Note: the PDK is modified. The flow below ran on ASAP7 with modified .lib files, in which the cells' delays, pin capacitances and power were randomly rescaled. The results are therefore not those of the original ASAP7. The other PDK files (.lef, .gds, wire RC) are unchanged.

**config.mk**
```make
export PLATFORM = asap7
export DESIGN_NAME = wm8731_cfg_seq
export DESIGN_NICKNAME = d
export VERILOG_FILES = /design/src/rtl/wm8731_cfg_seq.sv
export SDC_FILE = /design/constraint.sdc
export NUM_CORES = 1
export LEC_CHECK = 0
export BUFFER_PORTS_ARGS = -buffer_cell BUFx4_ASAP7_75t_R
export CORE_UTILIZATION = 50
export CORNER = WC
export CTS_BUF_LIST = BUFx4_ASAP7_75t_R
export DETAILED_ROUTE_END_ITERATION = 6
export PLACE_DENSITY_LB_ADDON = 0.3
export SETUP_SLACK_MARGIN = 40.0
export SYNTH_ARGS = -nofsm -noshare
export SYNTH_HDL_FRONTEND = slang
export SYNTH_SLANG_ARGS = --single-unit
export WC_NLDM_LIB_FILES = /design/modified/asap7sc7p5t_AO_RVT_SS_nldm_211120.lib /design/modified/asap7sc7p5t_INVBUF_RVT_SS_nldm_220122.lib /design/modified/asap7sc7p5t_OA_RVT_SS_nldm_211120.lib /design/modified/asap7sc7p5t_SIMPLE_RVT_SS_nldm_211120.lib /design/modified/asap7sc7p5t_SEQ_RVT_SS_nldm_220123.lib
```
**constraint.sdc**
```tcl
# times in ps, capacitances in fF
create_clock -name sysclk -period 970 [get_ports sysclk]
set_input_delay 97 -clock sysclk [delete_from_list [all_inputs] [get_ports sysclk]]
set_output_delay 97 -clock sysclk [all_outputs]
set_load 1 [all_outputs]
```
**src/rtl/wm8731_cfg_seq.sv**
```systemverilog
// WM8731 configuration sequencer: power-up delay, fixed 11-entry init table,
// then single runtime register writes, all through an action/busy I2C write engine.
module wm8731_cfg_seq #(
  parameter logic [6:0] DEV_ADDR       = 7'h1A,
  parameter int         STARTUP_CYCLES = 500000,
  parameter int         GAP_CYCLES     = 1000,
  parameter int         ACT_TO         = 8,
  parameter int         BUSY_TO        = 20000
) (
  input  logic       sysclk,
  input  logic       reset,
  input  logic       restart,
  input  logic       usr_req,
  input  logic [6:0] usr_reg_addr,
  input  logic [8:0] usr_reg_data,
  output logic       usr_ack,
  output logic       action,
  input  logic       busy,
  output logic [6:0] dev_addr,
  output logic [6:0] reg_addr,
  output logic [8:0] reg_data,
  output logic       init_done,
  output logic       err,
  output logic [3:0] err_idx
);

  localparam int M1      = (STARTUP_CYCLES > BUSY_TO) ? STARTUP_CYCLES : BUSY_TO;
  localparam int M2      = (M1 > GAP_CYCLES) ? M1 : GAP_CYCLES;
  localparam int CNT_MAX = (M2 > ACT_TO) ? M2 : ACT_TO;
  localparam int CW      = $clog2(CNT_MAX + 1);

  localparam logic [CW-1:0] PWR_LAST  = CW'(STARTUP_CYCLES - 1);
  localparam logic [CW-1:0] ACT_LAST  = CW'(ACT_TO - 1);
  localparam logic [CW-1:0] BUSY_LAST = CW'(BUSY_TO - 1);
  localparam logic [CW-1:0] GAP_LAST  = CW'(GAP_CYCLES - 1);
  localparam logic [CW-1:0] CNT_SAT   = CW'(CNT_MAX);
  localparam logic [3:0]    LAST_IDX  = 4'd10;
  localparam logic [3:0]    RT_IDX    = 4'hF;

  typedef enum logic [2:0] {
    S_PWR, S_LOAD, S_ISSUE, S_BUSY, S_GAP, S_IDLE, S_ERR
  } state_t;

  typedef struct packed {
    logic [6:0] addr;
    logic [8:0] data;
  } cfg_wr_t;

  function automatic cfg_wr_t init_entry(input logic [3:0] i);
    cfg_wr_t e;
    case (i)
      4'd0:    e = {7'h0F, 9'h000};
      4'd1:    e = {7'h06, 9'h010};
      4'd2:    e = {7'h00, 9'h017};
      4'd3:    e = {7'h01, 9'h017};
      4'd4:    e = {7'h02, 9'h079};
      4'd5:    e = {7'h03, 9'h079};
      4'd6:    e = {7'h04, 9'h012};
      4'd7:    e = {7'h05, 9'h000};
      4'd8:    e = {7'h07, 9'h002};
      4'd9:    e = {7'h08, 9'h000};
      default: e = {7'h09, 9'h001};
    endcase
    return e;
  endfunction

  state_t        state_q, state_d;
  logic [CW-1:0] cnt_q, cnt_d;
  logic [3:0]    idx_q, idx_d;
  logic          rt_q, rt_d;
  cfg_wr_t       wr_q, wr_d;
  logic          ack_q, ack_d;
  logic [3:0]    err_idx_q, err_idx_d;

  always_ff @(posedge sysclk or negedge reset) begin
    if (!reset) begin
      state_q   <= S_PWR;
      cnt_q     <= '0;
      idx_q     <= '0;
      rt_q      <= 1'b0;
      wr_q      <= '0;
      ack_q     <= 1'b0;
      err_idx_q <= '0;
    end else begin
      state_q   <= state_d;
      cnt_q     <= cnt_d;
      idx_q     <= idx_d;
      rt_q      <= rt_d;
      wr_q      <= wr_d;
      ack_q     <= ack_d;
      err_idx_q <= err_idx_d;
    end
  end

  always_comb begin
    state_d   = state_q;
    idx_d     = idx_q;
    rt_d      = rt_q;
    wr_d      = wr_q;
    ack_d     = 1'b0;
    err_idx_d = err_idx_q;
    case (state_q)
      S_PWR:   if (cnt_q == PWR_LAST) state_d = S_LOAD;
      S_LOAD: begin
        wr_d    = init_entry(idx_q);
        state_d = S_ISSUE;
      end
      S_ISSUE: begin
        if (busy) begin
          state_d = S_BUSY;
        end else if (cnt_q == ACT_LAST) begin
          state_d   = S_ERR;
          err_idx_d = rt_q ? RT_IDX : idx_q;
        end
      end
      S_BUSY: begin
        if (!busy) begin
          state_d = S_GAP;
          ack_d   = rt_q;
        end else if (cnt_q == BUSY_LAST) begin
          state_d   = S_ERR;
          err_idx_d = rt_q ? RT_IDX : idx_q;
        end
      end
      S_GAP: begin
        if (cnt_q == GAP_LAST) begin
          if (rt_q) begin
            rt_d    = 1'b0;
            state_d = S_IDLE;
          end else if (idx_q == LAST_IDX) begin
            state_d = S_IDLE;
          end else begin
            idx_d   = idx_q + 4'd1;
            state_d = S_LOAD;
          end
        end
      end
      S_IDLE: begin
        // restart wins over a simultaneous runtime request
        if (restart) begin
          idx_d   = '0;
          rt_d    = 1'b0;
          state_d = S_LOAD;
        end else if (usr_req) begin
          wr_d    = {usr_reg_addr, usr_reg_data};
          rt_d    = 1'b1;
          state_d = S_ISSUE;
        end
      end
      S_ERR: begin
        if (restart) begin
          idx_d   = '0;
          rt_d    = 1'b0;
          state_d = S_LOAD;
        end
      end
      default: state_d = S_PWR;
    endcase
    // every state timer starts from zero on entry and saturates
    if (state_d != state_q)   cnt_d = '0;
    else if (cnt_q == CNT_SAT) cnt_d = cnt_q;
    else                       cnt_d = cnt_q + CW'(1);
  end

  assign action    = (state_q == S_ISSUE);
  assign init_done = (state_q == S_IDLE);
  assign err       = (state_q == S_ERR);
  assign err_idx   = err_idx_q;
  assign usr_ack   = ack_q;
  assign dev_addr  = DEV_ADDR;
  assign reg_addr  = wr_q.addr;
  assign reg_data  = wr_q.data;

endmodule

```
**asap7_excerpts/config.mk**
```make
# From asap7/config.mk (excerpt)
# A value set with ?= is a default, which the design's own settings replace.
export DONT_USE_CELLS          = *x1p*_ASAP7* *xp*_ASAP7*
export DONT_USE_CELLS          += SDF* ICG*
export MIN_ROUTING_LAYER       ?= M2
export MIN_CLK_ROUTING_LAYER   ?= M4
export MAX_ROUTING_LAYER       ?= M7
```
**asap7_excerpts/tech.lef**
```lef
# From asap7/lef/asap7_tech_1x_201209.lef (excerpt)
LAYER M2
  TYPE ROUTING ;
  DIRECTION HORIZONTAL ;
  WIDTH 0.018 ;
  PITCH 0.045 0.036 ;
END M2
LAYER M3
  TYPE ROUTING ;
  DIRECTION VERTICAL ;
  PITCH 0.036 ;
  WIDTH 0.018 ;
END M3
LAYER M4
  TYPE ROUTING ;
  DIRECTION HORIZONTAL ;
  PITCH 0.048 ;
  WIDTH 0.024 ;
END M4
LAYER M5
  TYPE ROUTING ;
  DIRECTION VERTICAL ;
  PITCH 0.048 ;
  WIDTH 0.024 ;
END M5
LAYER M6
  TYPE ROUTING ;
  DIRECTION HORIZONTAL ;
  PITCH 0.064 ;
  WIDTH 0.032 ;
END M6
LAYER M7
  TYPE ROUTING ;
  DIRECTION VERTICAL ;
  PITCH 0.064 ;
  WIDTH 0.032 ;
  TYPE ROUTING ;
  DIRECTION VERTICAL ;
END M7
# From asap7/lef/asap7sc7p5t_28_R_1x_220121a.lef (excerpt)
SITE asap7sc7p5t
  CLASS CORE ;
  SIZE 0.054 BY 0.270 ;
END asap7sc7p5t
```
**asap7_excerpts/setRC.tcl**
```tcl
# From asap7/setRC.tcl (excerpt)
# Resistance in kohm and capacitance in fF, per um of wire. Final timing uses extracted values instead.
set_layer_rc -layer M2 -resistance 4.62311E-02 -capacitance 1.84542E-01
set_layer_rc -layer M3 -resistance 3.63251E-02 -capacitance 1.53955E-01
set_layer_rc -layer M4 -resistance 2.03083E-02 -capacitance 1.89434E-01
set_layer_rc -layer M5 -resistance 1.93005E-02 -capacitance 1.71593E-01
set_layer_rc -layer M6 -resistance 1.18619E-02 -capacitance 1.76146E-01
set_layer_rc -layer M7 -resistance 1.25311E-02 -capacitance 1.47030E-01
set_wire_rc -signal -resistance 3.23151E-02 -capacitance 1.73323E-01
set_wire_rc -clock -resistance 5.13971E-02 -capacitance 1.44549E-01
```
**asap7_excerpts/modified/cells.lib**
```liberty
/* modified .lib (not the original values) */
/* Excerpt of the modified library that the flow read. Cells: for some kinds of gate, the type with
   the most instances after synthesis of run 1. Some cells of the worst setup path after synthesis
   of run 1 are included. Some of that path's arcs have their delay table, with only the index
   points near the path's slews and loads. Of an arc's conditions, only those that set its delay on
   the path are kept. Further tables are examples, with their first few index points only. Units and
   nominal conditions, the same in each file, are given once. Everything else is left out. */
/* /design/modified/asap7sc7p5t_AO_RVT_SS_nldm_211120.lib (modified) */
library (asap7sc7p5t_AO_RVT_SS_nldm_211120) {
  delay_model : table_lookup;
  capacitive_load_unit (1,ff);
  leakage_power_unit : "1pW";
  time_unit : "1ps";
  voltage_unit : "1V";
  input_threshold_pct_fall : 50;
  input_threshold_pct_rise : 50;
  nom_voltage : 0.63;
  output_threshold_pct_fall : 50;
  output_threshold_pct_rise : 50;
  slew_lower_threshold_pct_fall : 10;
  slew_lower_threshold_pct_rise : 10;
  slew_upper_threshold_pct_fall : 90;
  slew_upper_threshold_pct_rise : 90;
  lu_table_template (delay_template_7x7_x1) {
    variable_1 : input_net_transition;
    variable_2 : total_output_net_capacitance;
  }
  cell (AO21x1_ASAP7_75t_R) {
    area : 0.08748;
    leakage_power () {
      value : 2664.6;
    }
    pin (Y) {
      direction : output;
      function : "(A1 * A2) + (B)";
      max_capacitance : 46.08;
      timing () {
        related_pin : "A1";
        timing_sense : positive_unate;
        timing_type : combinational;
        cell_rise (delay_template_7x7_x1) {
          index_1 ("5, 10");
          index_2 ("0.72, 1.44, 2.88");
          values ( \
            "35.5691, 43.1379, 57.0827", \
            "37.3893, 44.9626, 58.9054" \
          );
        }
      }
    }
    pin (A1) {
      direction : input;
      capacitance : 0.45791;
      rise_capacitance : 0.45791;
      fall_capacitance : 0.451283;
    }
    pin (A2) {
      direction : input;
      capacitance : 0.470144;
      rise_capacitance : 0.469932;
      fall_capacitance : 0.470144;
    }
    pin (B) {
      direction : input;
      capacitance : 0.470935;
      rise_capacitance : 0.467553;
      fall_capacitance : 0.470935;
    }
  }
}
/* /design/modified/asap7sc7p5t_INVBUF_RVT_SS_nldm_220122.lib (modified) */
library (asap7sc7p5t_INVBUF_RVT_SS_nldm_211120) {
  lu_table_template (delay_template_7x7_x1) {
    variable_1 : input_net_transition;
    variable_2 : total_output_net_capacitance;
  }
  power_lut_template (power_template_7x7_x1) {
    variable_1 : input_transition_time;
    variable_2 : total_output_net_capacitance;
  }
  cell (BUFx2_ASAP7_75t_R) {
    area : 0.0729;
    leakage_power () {
      value : 2357.38;
    }
    pin (Y) {
      direction : output;
      function : "A";
      max_capacitance : 92.16;
      internal_power () {
        related_pin : "A";
        rise_power (power_template_7x7_x1) {
          index_1 ("5, 10, 20");
          index_2 ("1.44, 2.88, 5.76");
          values ( \
            "0.130087, 0.136012, 0.140649", \
            "0.128289, 0.134016, 0.138702", \
            "0.124332, 0.129185, 0.134132" \
          );
        }
      }
    }
    pin (A) {
      direction : input;
      capacitance : 0.339355;
      rise_capacitance : 0.339355;
      fall_capacitance : 0.339271;
    }
  }
  cell (BUFx6f_ASAP7_75t_R) {
    area : 0.1458;
    pin (Y) {
      direction : output;
      function : "A";
      max_capacitance : 184.32;
      timing () {
        related_pin : "A";
        timing_sense : positive_unate;
        timing_type : combinational;
        cell_rise (delay_template_7x7_x1) {
          index_1 ("20, 40, 80");
          index_2 ("2.88, 5.76, 11.52");
          values ( \
            "25.8294, 29.548, 36.145", \
            "32.3525, 36.0475, 42.7395", \
            "41.5436, 45.4311, 52.2181" \
          );
        }
        cell_fall (delay_template_7x7_x1) {
          index_1 ("20, 40, 80");
          index_2 ("2.88, 5.76");
          values ( \
            "28.5201, 31.8706", \
            "35.3319, 38.7052", \
            "45.3625, 48.9895" \
          );
        }
      }
    }
    pin (A) {
      direction : input;
      capacitance : 0.749891;
      rise_capacitance : 0.749891;
      fall_capacitance : 0.749073;
    }
  }
  cell (INVx1_ASAP7_75t_R) {
    area : 0.04374;
    leakage_power () {
      value : 1039.52;
    }
    pin (Y) {
      direction : output;
      function : "!A";
      max_capacitance : 46.08;
      timing () {
        related_pin : "A";
        timing_sense : negative_unate;
        timing_type : combinational;
        cell_rise (delay_template_7x7_x1) {
          index_1 ("5, 10");
          index_2 ("0.72, 1.44, 2.88");
          values ( \
            "13.9104, 20.4726, 33.4302", \
            "16.3877, 22.9951, 35.9675" \
          );
        }
      }
    }
    pin (A) {
      direction : input;
      capacitance : 0.555615;
      rise_capacitance : 0.555615;
      fall_capacitance : 0.554988;
    }
  }
}
/* /design/modified/asap7sc7p5t_OA_RVT_SS_nldm_211120.lib (modified) */
library (asap7sc7p5t_OA_RVT_SS_nldm_211120) {
  lu_table_template (delay_template_7x7_x1) {
    variable_1 : input_net_transition;
    variable_2 : total_output_net_capacitance;
  }
  cell (OA211x2_ASAP7_75t_R) {
    area : 0.11664;
    leakage_power () {
      value : 4534.33;
    }
    pin (Y) {
      direction : output;
      function : "(A1 * B * C) + (A2 * B * C)";
      max_capacitance : 92.16;
      timing () {
        related_pin : "A1";
        timing_sense : positive_unate;
        timing_type : combinational;
        cell_rise (delay_template_7x7_x1) {
          index_1 ("5, 10, 20");
          index_2 ("1.44, 2.88, 5.76");
          values ( \
            "43.509, 51.0122, 63.5719", \
            "45.1046, 52.5894, 65.1643", \
            "48.5101, 56.0167, 68.5697" \
          );
        }
      }
    }
    pin (A1) {
      direction : input;
      capacitance : 0.334863;
      rise_capacitance : 0.33304;
      fall_capacitance : 0.334863;
    }
    pin (A2) {
      direction : input;
      capacitance : 0.356238;
      rise_capacitance : 0.356238;
      fall_capacitance : 0.355905;
    }
    pin (B) {
      direction : input;
      capacitance : 0.270057;
      rise_capacitance : 0.270057;
      fall_capacitance : 0.266352;
    }
    pin (C) {
      direction : input;
      capacitance : 0.277615;
      rise_capacitance : 0.277615;
      fall_capacitance : 0.272519;
    }
  }
}
/* /design/modified/asap7sc7p5t_SIMPLE_RVT_SS_nldm_211120.lib (modified) */
library (asap7sc7p5t_SIMPLE_RVT_SS_nldm_211120) {
  lu_table_template (delay_template_7x7_x1) {
    variable_1 : input_net_transition;
    variable_2 : total_output_net_capacitance;
  }
  power_lut_template (power_template_7x7_x1) {
    variable_1 : input_transition_time;
    variable_2 : total_output_net_capacitance;
  }
  cell (AND4x1_ASAP7_75t_R) {
    area : 0.10206;
    leakage_power () {
      value : 2227.27;
    }
    pin (Y) {
      direction : output;
      function : "(A * B * C * D)";
      max_capacitance : 46.08;
      timing () {
        related_pin : "D";
        timing_sense : positive_unate;
        timing_type : combinational;
        cell_rise (delay_template_7x7_x1) {
          index_1 ("20, 40");
          index_2 ("0.72, 1.44");
          values ( \
            "45.0353, 51.3581", \
            "48.2972, 54.5867" \
          );
        }
      }
      internal_power () {
        related_pin : "D";
        rise_power (power_template_7x7_x1) {
          index_1 ("5, 10");
          index_2 ("0.72, 1.44");
          values ( \
            "0.0696396, 0.071567", \
            "0.0680689, 0.0698146" \
          );
        }
      }
    }
    pin (A) {
      direction : input;
      capacitance : 0.398204;
      rise_capacitance : 0.39773;
      fall_capacitance : 0.398204;
    }
    pin (B) {
      direction : input;
      capacitance : 0.367878;
      rise_capacitance : 0.367878;
      fall_capacitance : 0.361535;
    }
    pin (C) {
      direction : input;
      capacitance : 0.365262;
      rise_capacitance : 0.365262;
      fall_capacitance : 0.357817;
    }
    pin (D) {
      direction : input;
      capacitance : 0.379066;
      rise_capacitance : 0.379066;
      fall_capacitance : 0.370657;
    }
  }
  cell (MAJx2_ASAP7_75t_R) {
    area : 0.13122;
    leakage_power () {
      value : 3470.94;
    }
    pin (Y) {
      direction : output;
      function : "(A * B) + (A * C) + (B * C)";
      max_capacitance : 92.16;
      timing () {
        related_pin : "A";
        timing_sense : positive_unate;
        timing_type : combinational;
        cell_rise (delay_template_7x7_x1) {
          index_1 ("5, 10");
          index_2 ("1.44, 2.88");
          values ( \
            "32.3442, 38.3515", \
            "33.9001, 39.8907" \
          );
        }
      }
    }
    pin (A) {
      direction : input;
      capacitance : 0.539204;
      rise_capacitance : 0.538926;
      fall_capacitance : 0.539204;
    }
    pin (B) {
      direction : input;
      capacitance : 1.01484;
      rise_capacitance : 1.0067;
      fall_capacitance : 1.01484;
    }
    pin (C) {
      direction : input;
      capacitance : 0.856142;
      rise_capacitance : 0.856142;
      fall_capacitance : 0.854487;
    }
  }
  cell (NAND2x1_ASAP7_75t_R) {
    area : 0.08748;
    leakage_power () {
      value : 1682.83;
    }
    pin (Y) {
      direction : output;
      function : "(!A) + (!B)";
      max_capacitance : 46.08;
      timing () {
        related_pin : "A";
        timing_sense : negative_unate;
        timing_type : combinational;
        cell_rise (delay_template_7x7_x1) {
          index_1 ("5, 10, 20");
          index_2 ("0.72, 1.44");
          values ( \
            "15.3981, 20.2807", \
            "17.0895, 22.0139", \
            "20.7286, 25.6232" \
          );
        }
      }
    }
    pin (A) {
      direction : input;
      capacitance : 0.832409;
      rise_capacitance : 0.832409;
      fall_capacitance : 0.803178;
    }
    pin (B) {
      direction : input;
      capacitance : 0.832;
      rise_capacitance : 0.831917;
      fall_capacitance : 0.832;
    }
  }
  cell (NOR2x1_ASAP7_75t_R) {
    area : 0.08748;
    leakage_power () {
      value : 1352.53;
    }
    pin (Y) {
      direction : output;
      function : "(!A * !B)";
      max_capacitance : 46.08;
      timing () {
        related_pin : "A";
        timing_sense : negative_unate;
        timing_type : combinational;
        cell_rise (delay_template_7x7_x1) {
          index_1 ("5, 10, 20");
          index_2 ("0.72, 1.44, 2.88");
          values ( \
            "15.7575, 21.0121, 31.4067", \
            "17.6018, 22.8954, 33.3326", \
            "20.7945, 26.1276, 36.6284" \
          );
        }
      }
    }
    pin (A) {
      direction : input;
      capacitance : 0.855587;
      rise_capacitance : 0.830914;
      fall_capacitance : 0.855587;
    }
    pin (B) {
      direction : input;
      capacitance : 0.869645;
      rise_capacitance : 0.869645;
      fall_capacitance : 0.868077;
    }
  }
  cell (OR3x1_ASAP7_75t_R) {
    area : 0.08748;
    leakage_power () {
      value : 1634.37;
    }
    pin (Y) {
      direction : output;
      function : "(A) + (B) + (C)";
      max_capacitance : 46.08;
      timing () {
        related_pin : "C";
        timing_sense : positive_unate;
        timing_type : combinational;
        cell_fall (delay_template_7x7_x1) {
          index_1 ("40, 80, 160");
          index_2 ("0.72, 1.44, 2.88");
          values ( \
            "60.953, 67.6806, 78.6577", \
            "68.1512, 75.1419, 86.386", \
            "78.0257, 85.4966, 97.3156" \
          );
        }
      }
    }
    pin (A) {
      direction : input;
      capacitance : 0.400901;
      rise_capacitance : 0.400901;
      fall_capacitance : 0.40036;
    }
    pin (B) {
      direction : input;
      capacitance : 0.372959;
      rise_capacitance : 0.368146;
      fall_capacitance : 0.372959;
    }
    pin (C) {
      direction : input;
      capacitance : 0.37334;
      rise_capacitance : 0.366818;
      fall_capacitance : 0.37334;
    }
  }
  cell (TIEHIx1_ASAP7_75t_R) {
    area : 0.04374;
    leakage_power () {
      value : 1.59121;
    }
    pin (H) {
      direction : output;
      function : "1";
    }
  }
  cell (XNOR2x2_ASAP7_75t_R) {
    area : 0.16038;
    leakage_power () {
      value : 3411.16;
    }
    pin (Y) {
      direction : output;
      function : "(A * B) + (!A * !B)";
      max_capacitance : 92.16;
    }
    pin (A) {
      direction : input;
      capacitance : 0.685665;
      rise_capacitance : 0.685047;
      fall_capacitance : 0.685665;
    }
    pin (B) {
      direction : input;
      capacitance : 0.652681;
      rise_capacitance : 0.652681;
      fall_capacitance : 0.587972;
    }
  }
  cell (XOR2x2_ASAP7_75t_R) {
    area : 0.16038;
    pin (Y) {
      direction : output;
      function : "(A * !B) + (!A * B)";
      max_capacitance : 92.16;
      timing () {
        related_pin : "B";
        timing_sense : negative_unate;
        timing_type : combinational;
        when : "A";
        cell_rise (delay_template_7x7_x1) {
          index_1 ("20, 40");
          index_2 ("1.44, 2.88");
          values ( \
            "78.8717, 87.7267", \
            "88.7013, 97.5319" \
          );
        }
      }
    }
    pin (A) {
      direction : input;
      capacitance : 0.643914;
      rise_capacitance : 0.595465;
      fall_capacitance : 0.643914;
    }
    pin (B) {
      direction : input;
      capacitance : 0.684879;
      rise_capacitance : 0.684879;
      fall_capacitance : 0.678796;
    }
  }
}
/* /design/modified/asap7sc7p5t_SEQ_RVT_SS_nldm_220123.lib (modified) */
library (asap7sc7p5t_SEQ_RVT_SS_nldm_220123) {
  lu_table_template (delay_template_7x7) {
    variable_1 : input_net_transition;
    variable_2 : total_output_net_capacitance;
  }
  power_lut_template (passive_power_template_7x1) {
    variable_1 : input_transition_time;
  }
  cell (DFFASRHQNx1_ASAP7_75t_R) {
    area : 0.37908;
    leakage_power () {
      value : 6006.59;
    }
    pin (QN) {
      direction : output;
      function : "IQN";
      max_capacitance : 46.08;
      timing () {
        related_pin : "CLK";
        timing_sense : non_unate;
        timing_type : rising_edge;
        cell_fall (delay_template_7x7) {
          index_1 ("5, 10");
          index_2 ("0.72, 1.44");
          values ( \
            "104.449, 116.608", \
            "106.831, 119.017" \
          );
        }
      }
    }
    pin (CLK) {
      direction : input;
      capacitance : 0.381904;
      rise_capacitance : 0.381904;
      fall_capacitance : 0.381388;
      internal_power () {
        when : "(!D * !RESETN * !SETN * !QN)";
        rise_power (passive_power_template_7x1) {
          index_1 ("5, 10");
          values ( \
            "0.191041, 0.189626" \
          );
        }
      }
    }
    pin (D) {
      direction : input;
      capacitance : 0.464474;
      rise_capacitance : 0.464474;
      fall_capacitance : 0.45909;
    }
    pin (RESETN) {
      direction : input;
      capacitance : 0.619542;
      rise_capacitance : 0.619542;
      fall_capacitance : 0.616938;
    }
    pin (SETN) {
      direction : input;
      capacitance : 0.903241;
      rise_capacitance : 0.903241;
      fall_capacitance : 0.902792;
    }
    ff (IQN,IQNN) {
      clear : "!SETN";
      clocked_on : "CLK";
      next_state : "!D";
      preset : "!RESETN";
    }
  }
}
```
# results with the modified .lib
Cells and area after synthesis of run 1, for the excerpt's cell types --
Instances and area:
- BUFx2 | count 50, area 3.645 µm²
- INVx1 | count 49, area 2.143 µm²
- DFFASRHQNx1 | count 48, area 18.196 µm²
- AND4x1 | count 23, area 2.347 µm²
- AO21x1 | count 21, area 1.837 µm²
- NAND2x1 | count 18, area 1.575 µm²
- OR3x1 | count 17, area 1.487 µm²
- OA211x2 | count 10, area 1.166 µm²
- NOR2x1 | count 9, area 0.787 µm²
- XNOR2x2 | count 7, area 1.123 µm²
- XOR2x2 | count 5, area 0.802 µm²
- BUFx6f | count 4, area 0.583 µm²
- MAJx2 | count 1, area 0.131 µm²
- TIEHIx1 | count 1, area 0.044 µm²
- types not in the excerpt (23) | count 108, area 12.101 µm²
- all cells | count 371, area 47.968 µm²

Worst setup path after synthesis of run 1, arc by arc --
Ideal clock, no wire load.
Start of the path: path type register -> register, launch clock arrival 0.0 ps
Arc by arc:
- DFFASRHQNx1 | pins CLK -> QN, transitions rise -> fall, slew at the input 0.0 ps, output load 0.75 fF, cell delay 102.6 ps
- BUFx6f | pins A -> Y, transitions fall -> fall, slew at the input 46.1 ps, output load 3.48 fF, cell delay 37.6 ps
- OR5x1 | pins E -> Y, transitions fall -> fall, slew at the input 14.2 ps, output load 0.75 fF, cell delay 88.9 ps
- BUFx6f | pins A -> Y, transitions fall -> fall, slew at the input 33.2 ps, output load 4.30 fF, cell delay 34.7 ps
- OR4x2 | pins B -> Y, transitions fall -> fall, slew at the input 14.9 ps, output load 1.95 fF, cell delay 87.5 ps
- OR5x1 | pins E -> Y, transitions fall -> fall, slew at the input 37.5 ps, output load 1.61 fF, cell delay 103.4 ps
- OR3x1 | pins C -> Y, transitions fall -> fall, slew at the input 44.7 ps, output load 1.04 fF, cell delay 64.8 ps
- XOR2x2 | pins B -> Y, transitions fall -> rise, slew at the input 27.2 ps, output load 0.38 fF, cell delay 75.9 ps
- AND4x1 | pins D -> Y, transitions rise -> rise, slew at the input 20.6 ps, output load 0.75 fF, cell delay 45.4 ps
- BUFx6f | pins A -> Y, transitions rise -> rise, slew at the input 22.9 ps, output load 0.46 fF, cell delay 23.7 ps
End of the path: arrival 664.4 ps, required time 927.9 ps, slack 263.4 ps

# results with the modified .lib
==> results of run 1 <==
area by class of cell:
type / instances / area share (%)
multi-input combinational: 214 / 43.4
sequential: 48 / 34.4
timing repair buffer: 44 / 8.49
tie: 55 / 4.55
inverter: 49 / 4.05
tap: 70 / 3.86
clock buffer: 6 / 1.16
clock inverter: 1 / 0.110
cell usage in the layout, fill, tap and decap left out, types with 2 or more instances in the layout:
cell / Yosys / final
AND5x1: 2 / 2
TIEHIx1: 1 / 51
NOR3x1: 3 / 3
DFFASRHQNx1: 48 / 48
XOR2x2: 5 / 5
OR3x1: 17 / 17
AO21x1: 21 / 21
OR4x1: 12 / 12
BUFx4: 0 / 50
OAI21x1: 8 / 8
AND4x1: 23 / 23
INVx1: 49 / 49
AND5x2: 3 / 3
NOR2x1: 9 / 9
AND2x2: 13 / 13
OR4x2: 2 / 2
OA211x2: 10 / 10
TIELOx1: 1 / 4
AND3x1: 20 / 20
OR5x1: 4 / 4
XNOR2x2: 7 / 7
OAI22x1: 2 / 2
AOI21x1: 6 / 6
NAND2x1: 18 / 18
OR2x2: 9 / 9
NAND3x1: 2 / 2
OA21x2: 10 / 10
OA31x2: 2 / 2
worst paths after layout:
check / startpoint / to / slack (ps) / cells past startpoint
worst max-delay path: state_q[1] / init_done / 197 / 4
worst min-delay path: reset / cnt_q[17] / 21 / 1
worst max register to register: state_q[1] / reg_addr[1] / 216 / 7
worst min register to register: reg_data[6] / reg_data[6] / 113 / 1
max in group asynchronous: reset / reg_addr[5] / 892 / 1
min in group sysclk: busy / usr_ack / 63 / 3
power breakdown:
part	total (mW)	leakage (nW)	switching, mW	internal [mW]
registers	0.0586	153	0.0121	0.0464
clock network	0.0207	13.4	0.0122	0.00852
logic	0.0887	699	0.0383	0.0496
total	0.168	866	0.0626	0.105
Yosys cell counts:
| cell type | count |
|---|---|
| AOI22x1 | 1 |
| AO31x2 | 1 |
| AOI21x1 | 6 |
| OAI22x1 | 2 |
| TIEHIx1 | 1 |
| OA31x2 | 2 |
| OAI21x1 | 8 |
| BUFx6f | 4 |
| AO32x1 | 1 |
| AND5x2 | 3 |
| NOR2x1 | 9 |
| MAJx2 | 1 |
| NAND2x1 | 18 |
| AND3x1 | 20 |
| XOR2x2 | 5 |
| AND5x1 | 2 |
| BUFx3 | 3 |
| NOR3x1 | 3 |
| OR3x1 | 17 |
| TIELOx1 | 1 |
| NAND3x1 | 2 |
| AO221x1 | 1 |
| OR2x2 | 9 |
| AND4x1 | 23 |
| OR5x1 | 4 |
| OA22x2 | 1 |
| DFFASRHQNx1 | 48 |
| OR4x1 | 12 |
| XNOR2x2 | 7 |
| AND2x2 | 13 |
| OA21x2 | 10 |
| BUFx4f | 1 |
| INVx1 | 49 |
| AO21x1 | 21 |
| BUFx2 | 50 |
| OA211x2 | 10 |
| OR4x2 | 2 |
state kept, by name (all words and copies together) (netlist names):
| register | count |
|---|---|
| reg_addr | 7 |
| reg_data | 9 |
| cnt_q | 19 |
| usr_ack | 1 |
| idx_q | 4 |
| err_idx | 4 |
| state_q | 3 |
| rt_q | 1 |
critical path, cell delays in order (launching register included):
cell         delay [ps]
DFFASRHQNx1         190
INVx1                68
OR3x1               112
INVx1               144
BUFx4                83
stage by stage:
| step | setup slack, ps | cells | total power, mW |
|---|---|---|---|
| global placement | 241 | 480 | 0.147 |
| CTS | 202 | 487 | 0.169 |
| detailed placement | 226 | 480 | 0.148 |
| finish | 197 | 487 | 0.168 |
| floorplan | 263 | 424 | 0.139 |
| global route | 164 | 487 | 0.176 |
cell families (layout without fill, tap and decap cells):
group / count (synthesis) / after routing / share of synthesized area (%)
xor gates and xnor gates: 12 / 12 / 4.01
and+or+nand+nor: 137 / 137 / 28.6
adders and majority gates: 1 / 1 / 0.274
DFF: 48 / 48 / 37.9
other: 2 / 55 / 0.182
buffers and inverters: 107 / 100 / 14.1
AOI/OAI and AO/OA: 64 / 64 / 15.0
routing by layer:
metal	routed length, um	global-route usage, %
M5	35	2.02
M3	410	15.3
M4	94	2.09
M2	317	17.6
M7	0	0
M6	0	0
==> results.ini, run 1 <==
[logic_synthesis]
syn-cell-area_um2 = 48.0
synth_cells = 371
synth_warnings = 1
netlist_top_cells_area = DFFASRHQNx1 38%, BUFx2 7.6%, AND4x1 4.9%
avgSynthCellArea_um2 = 0.129
yosysTopAreaCellShare_pct = 37.9
synth-seq-area-share_pct = 37.9
synth_cell_type_count = 37
synth_largest_area_cell = DFFASRHQNx1
ys_seq_elements = 48

[cts]
cts-root-buf = BUFx4
cts_resized = 0
cts.sink_count = 48
cts-htree-levels = 2
ctsHoldBuffers = 0
cts_setup_buffers = 0
cts_tree = built
clk_pin_slew_ps = 37
cts_buffer_depth = 2
numCtsBuffers = 5
clock_latency_ps = 79

[timing]
hold_ws_ps = 20.9
tns_ps = 0
period_needed_ps = 773
finalSetupViolCount = 0
finalClockSkew_ps = 6.20
maxSlewViolCount = 0
max_slew_margin_pct = 13.2
rsz0062_at_grt = no
fmax_mhz = 1290
worst_pin_slew_ps = 278
hold_viol_final = 0
fin_crit_sh_pct = 79.7

[pwr]
p_per_area_mw_per_mm2 = 3180
irDropWorstVdd_mv = 0.980
p_leak_nw = 866

[route]
post_drt_wl_per_cell_um = 1.76
drt-initial-drc-count = 119
route.detailed.drc = 0
routed_wl_um = 858
dr_total_vias = 3366
ant_nets = 0
via_per_inst = 6.91
drt_first_pass_iters = 2

[critical_path]
end_kind = output pin
arrival_ps = 676
crit_fanout = 17
critPathLaunchType = flop
critPathKind = reg2out
worstPathRequired_ps = 873

[finish]
regArea_um2 = 18.2
finalInstanceArea_um2 = 52.9
postLayoutCoreUtil_pct = 57.6
nFillCells = 494
drive_above_1_share_pct = 27.6
num_antenna_cells = 0
nNetsFinal = 438
multi_input_area_um2 = 22.9
synthToLayoutAreaGrowth_pct = 10.2

[die]
pin_count = 52
die_w_um = 11.8
core_region_area_um2 = 91.9
design.die.area_um2 = 139
start_util_pct = 52.2
dieHeight_um = 11.8
rows = 35

[min_path]
hp-class = in2async

[place]
hpwl_um = 643
dpl-instance-area_um2 = 52.2
gp_congestion = 0.533
port_buffers = 44

[global_routing]
grt_start_max_net_pins = 49
grt_pass1_vias = 3016
grt_pass1_wl_mm = 1.39
grt-ovfl-total = 0
track_usage_pct = 7.57

[flow_run]
drv_cap = 0

[status]
status = finished clean

(Power assumes the default switching activity.)
==> inputs of run 2 (changes only) <==
==> constraint.sdc (replaced) <==
# times in ps, capacitances in fF
create_clock -name sysclk -period 630 [get_ports sysclk]
set_input_delay 63 -clock sysclk [delete_from_list [all_inputs] [get_ports sysclk]]
set_output_delay 63 -clock sysclk [all_outputs]
set_load 1 [all_outputs]
# results with the modified .lib
==> results.ini, run 2 (synthesis gave the netlist of run 1 again) <==
[status]
status = complete, but fails checks
violations = negative setup slack

[timing]
fmax_mhz = 1560
fin_crit_sh_pct = 102
max_slew_margin_pct = 46.9
hold_ws_ps = 9.39
fin_ws_ps = -10.2
finalClockSkew_ps = 5.60
tns_ps = -56.6
maxSlewViolCount = 0
worst_pin_slew_ps = 170
finalSetupViolCount = 11
hold_viol_final = 0
period_needed_ps = 640
rsz0062_at_grt = yes

[pwr]
total_power_mw = 0.279
p_per_area_mw_per_mm2 = 4830
irDropWorstVdd_mv = 2.12
p_leak_nw = 1040

[cts]
clk_pin_slew_ps = 35
cts_tree = built
clock_latency_ps = 78
numCtsBuffers = 5
cts.sink_count = 48
cts-htree-levels = 2
cts-root-buf = BUFx4
cts_buffer_depth = 2

[min_path]
hp-class = in2async

[global_routing]
grt_pass1_vias = 3191
track_usage_pct = 8.20
grt_pass1_wl_mm = 1.50
grt_start_max_net_pins = 49
grt-ovfl-total = 0

[critical_path]
crit_chain = OR5x1 > BUFx6f > OR4x1 > OR5x1 > NAND3x1 > OA21x2 > BUFx6f > AND5x2
worstPathRequired_ps = 673
critPathMaxStageDelay_ps = 129
rr_worst_depth = 8
critPathLaunchType = flop
end_kind = flop
crit_fanout = 10
path_depth = 8
cp_top_family = simple AND/OR/NAND/NOR gates
cp_slowest_cell = DFFASRHQNx1
cp_num_buf_inv = 2
arrival_ps = 683
critPathKind = reg2reg

[route]
post_drt_wl_per_cell_um = 1.78
routed_wl_um = 929
route.detailed.drc = 0
dr_total_vias = 3489
ant_nets = 0
drt_first_pass_iters = 4
via_per_inst = 6.68
drt-initial-drc-count = 103

[die]
dieHeight_um = 11.8
start_util_pct = 52.2
die_w_um = 11.8
rows = 35
pin_count = 52
core_region_area_um2 = 91.9
design.die.area_um2 = 139

[finish]
drive_above_1_share_pct = 32.7
nFillCells = 493
largest_reg_flops = 19
layout_common_cells = 51 x INVx1, 51 x TIEHIx1, 49 x BUFx4
regArea_um2 = 18.2
num_antenna_cells = 0
nNetsFinal = 473
synthToLayoutAreaGrowth_pct = 20.5
multi_input_area_um2 = 22.9
largest_register = cnt_q

[place]
gp_congestion = 0.533
port_buffers = 44
hpwl_um = 681

[flow_run]
drv_cap = 0

-- run 2: cell types whose count changed in the layout (fill, tap and decap cells not counted), sizes merged --
cell / before / now
BUF: 50 / 84
INV: 50 / 51
-- run 2: worst paths after layout --
| kind | from | end | slack [ps] |
|---|---|---|---|
| worst max-delay path | cnt_q[0] | cnt_q[6] | -10 |
| worst min-delay path | reset | cnt_q[13] | 9 |
| worst max register to register | cnt_q[0] | cnt_q[6] | -10 |
| worst min register to register | reg_data[3] | reg_data[3] | 112 |
| max in group asynchronous | reset | err_idx[3] | 563 |
| min in group sysclk | busy | usr_ack | 31 |
-- run 2: cell type report --
type	count	share of cell area [%]
multi-input combinational	214	39.7
sequential	48	31.5
timing repair buffer	79	16.4
tie	55	4.16
inverter	49	3.71
tap	70	3.53
clock buffer	5	0.883
clock inverter	2	0.151
-- run 2: stage by stage --
| step | cells | setup slack (ps) | utilization, % | instance area (um2) |
|---|---|---|---|---|
| after global routing | 522 | -21.8 | 62.9 | 57.8 |
| final | 522 | -10.2 | 62.9 | 57.8 |
| after CTS | 519 | -2.40 | 62.5 | 57.4 |
| after global placement | 508 | 5.10 | 61.3 | 56.3 |
| after floorplan | 424 | -65.3 | - | 50.6 |
| after detailed placement | 508 | -7.04 | 61.3 | 56.3 |
-- run 2: repair_timing --
item                                    CTS  global route
hold buffers                              1             0
setup buffers                             3             2
endpoints found under the setup margin   19            19
pin swaps                                14             1
hold endpoints to repair                 36             0
gates cloned                              0             1
gates resized for setup                   0             1
-- run 2: power by group --
part           internal (mW)  leakage [nW]  switching [mW]
clock network         0.0112          11.4          0.0186
registers             0.0714           153          0.0111
logic                 0.0944           873          0.0712
total                  0.177          1040           0.101
-- run 2: metal layers --
layer  part of all wire, %  vias up  wire length [um]  GRT usage (%)
M1                       -     1338                 -              -
M5                     4.0        0                37           2.05
M2                      37     1873               347           19.4
M6                       0        0                 0              0
M3                      49      228               453           16.7
M4                     9.7       50                90           1.89
M7                       0        -                 0              0
==> inputs of run 3 (changes only) <==
--- a/config.mk
+++ b/config.mk
@@ -12,7 +12,9 @@
 export DETAILED_ROUTE_END_ITERATION = 6
 export PLACE_DENSITY_LB_ADDON = 0.3
 export SETUP_SLACK_MARGIN = 40.0
+export SKIP_LAST_GASP = 1
 export SYNTH_ARGS = -nofsm -noshare
 export SYNTH_HDL_FRONTEND = slang
 export SYNTH_SLANG_ARGS = --single-unit
+export TNS_END_PERCENT = 50
 export WC_NLDM_LIB_FILES = /design/modified/asap7sc7p5t_AO_RVT_SS_nldm_211120.lib /design/modified/asap7sc7p5t_INVBUF_RVT_SS_nldm_220122.lib /design/modified/asap7sc7p5t_OA_RVT_SS_nldm_211120.lib /design/modified/asap7sc7p5t_SIMPLE_RVT_SS_nldm_211120.lib /design/modified/asap7sc7p5t_SEQ_RVT_SS_nldm_220123.lib
==> constraint.sdc (replaced) <==
# times in ps, capacitances in fF
create_clock -name sysclk -period 570 [get_ports sysclk]
set_input_delay 57 -clock sysclk [delete_from_list [all_inputs] [get_ports sysclk]]
set_output_delay 57 -clock sysclk [all_outputs]
set_load 1 [all_outputs]
# results with the modified .lib
==> results.ini, run 3 (synthesis gave the netlist of run 1 again) <==
[critical_path]
critPathLaunchType = flop
crit_fanout = 9
end_kind = flop
arrival_ps = 678
worstPathRequired_ps = 619
crit_chain = OR5x1 > BUFx6f > OR4x1 > OR5x1 > NAND3x1 > OA21x2 > BUFx6f > AND4x1
r2r_setup_slack_ps = -59
cp_num_buf_inv = 2
critPathKind = reg2reg
critPathMaxStageDelay_ps = 129
cp_top_family = simple AND/OR/NAND/NOR gates
cp_slowest_cell = DFFASRHQNx1

[place]
gp_congestion = 0.517
dpl-instance-area_um2 = 58.0
port_buffers = 44
dp_cells = 520
hpwl_um = 717

[status]
status = complete, but fails checks
violations = negative setup slack

[finish]
final_common_cell = TIEHIx1
synthToLayoutAreaGrowth_pct = 23.6
nNetsFinal = 482
largest_reg_flops = 19
num_antenna_cells = 0
postLayoutCoreUtil_pct = 64.6
drive_above_1_share_pct = 34.6
largest_register = cnt_q
finalInstanceArea_um2 = 59.3
layout_common_cells = 51 x TIEHIx1, 49 x INVx1, 49 x BUFx4
instances_no_fill = 532

[die]
die_w_um = 11.8
rows = 35
core_region_area_um2 = 91.9
dieHeight_um = 11.8
design.die.area_um2 = 139
start_util_pct = 52.2
pin_count = 52

[global_routing]
grt_pass1_vias = 3248
grt-ovfl-total = 0
grt_pass1_wl_mm = 1.53
track_usage_pct = 8.39
grt_start_max_net_pins = 49

[route]
routed_wl_um = 954
route.detailed.drc = 0
dr_total_vias = 3524
drt_first_pass_iters = 4
ant_nets = 0
via_per_inst = 6.62
drt-initial-drc-count = 86
post_drt_wl_per_cell_um = 1.79

[timing]
fin_ws_ps = -58.9
max_slew_margin_pct = 47.4
worst_pin_slew_ps = 168
tns_ps = -1132
fmax_mhz = 1590
maxSlewViolCount = 0
rsz0062_at_grt = yes
fin_crit_sh_pct = 110
finalClockSkew_ps = 7.15
hold_viol_final = 0
period_needed_ps = 629
finalSetupViolCount = 30

[min_path]
hp-class = in2async

[cts]
cts-root-buf = BUFx4
cts_tree = built
cts_buffer_depth = 2
clk_pin_slew_ps = 44
cts-htree-levels = 2
cts.sink_count = 48
clock_latency_ps = 81
numCtsBuffers = 5

[pwr]
total_power_mw = 0.320
irDropWorstVdd_mv = 2.18
p_per_area_mw_per_mm2 = 5400
p_leak_nw = 1100

[flow_run]
drv_cap = 0

[run 3: final timing paths]
path	start	to	cells past startpoint
setup reg to reg	cnt_q[0]	cnt_q[0]	8
hold / removal	reset	cnt_q[9]	2
hold reg to reg	reg_data[5]	reg_data[5]	1
setup / recovery	cnt_q[0]	cnt_q[0]	8
max in group asynchronous	reset	reg_addr[6]	2
min in group sysclk	busy	usr_ack	3
[run 3: per-layer routing]
metal	vias up	global-route usage [%]	routed length, um
M7	-	0	0
M6	0	0	0
M3	214	17.8	488
M2	1916	19.4	354
M4	37	1.89	77
M1	1357	-	-
M5	0	1.68	34
[run 3: final cells by class]
class | instances | area (um2)
clock buffers | 5 | 0.510
clock inverters | 3 | 0.262
fillers | 510 | 32.6
inverters | 49 | 2.14
multi-input cells | 214 | 22.9
flip-flops and latches | 48 | 18.2
well taps | 70 | 2.04
tie cells | 55 | 2.41
repair buffers | 88 | 10.8
[run 3: through the flow]
stage	setup slack (ps)	hold WS, ps
floorplan	-125	20.3
global placement	-49.5	84.3
detailed placement	-60.8	85.5
CTS	-63.1	3.28
global route	-73.7	4.02
finish	-58.9	0.517
[run 3: repair_timing]
action	4_1_cts	5_1_grt
resized for setup	4	1
cloned	2	0
pin swaps	10	5
endpoints found under the hold margin	48	0
setup buffers	1	0
endpoints found under the setup margin	39	39
hold buffers	1	0
[run 3: power by group]
group          switching [mW]  internal [mW]  leakage [nW]
registers              0.0129         0.0787           153
logic                  0.0799          0.108           935
clock network          0.0253         0.0140          16.6
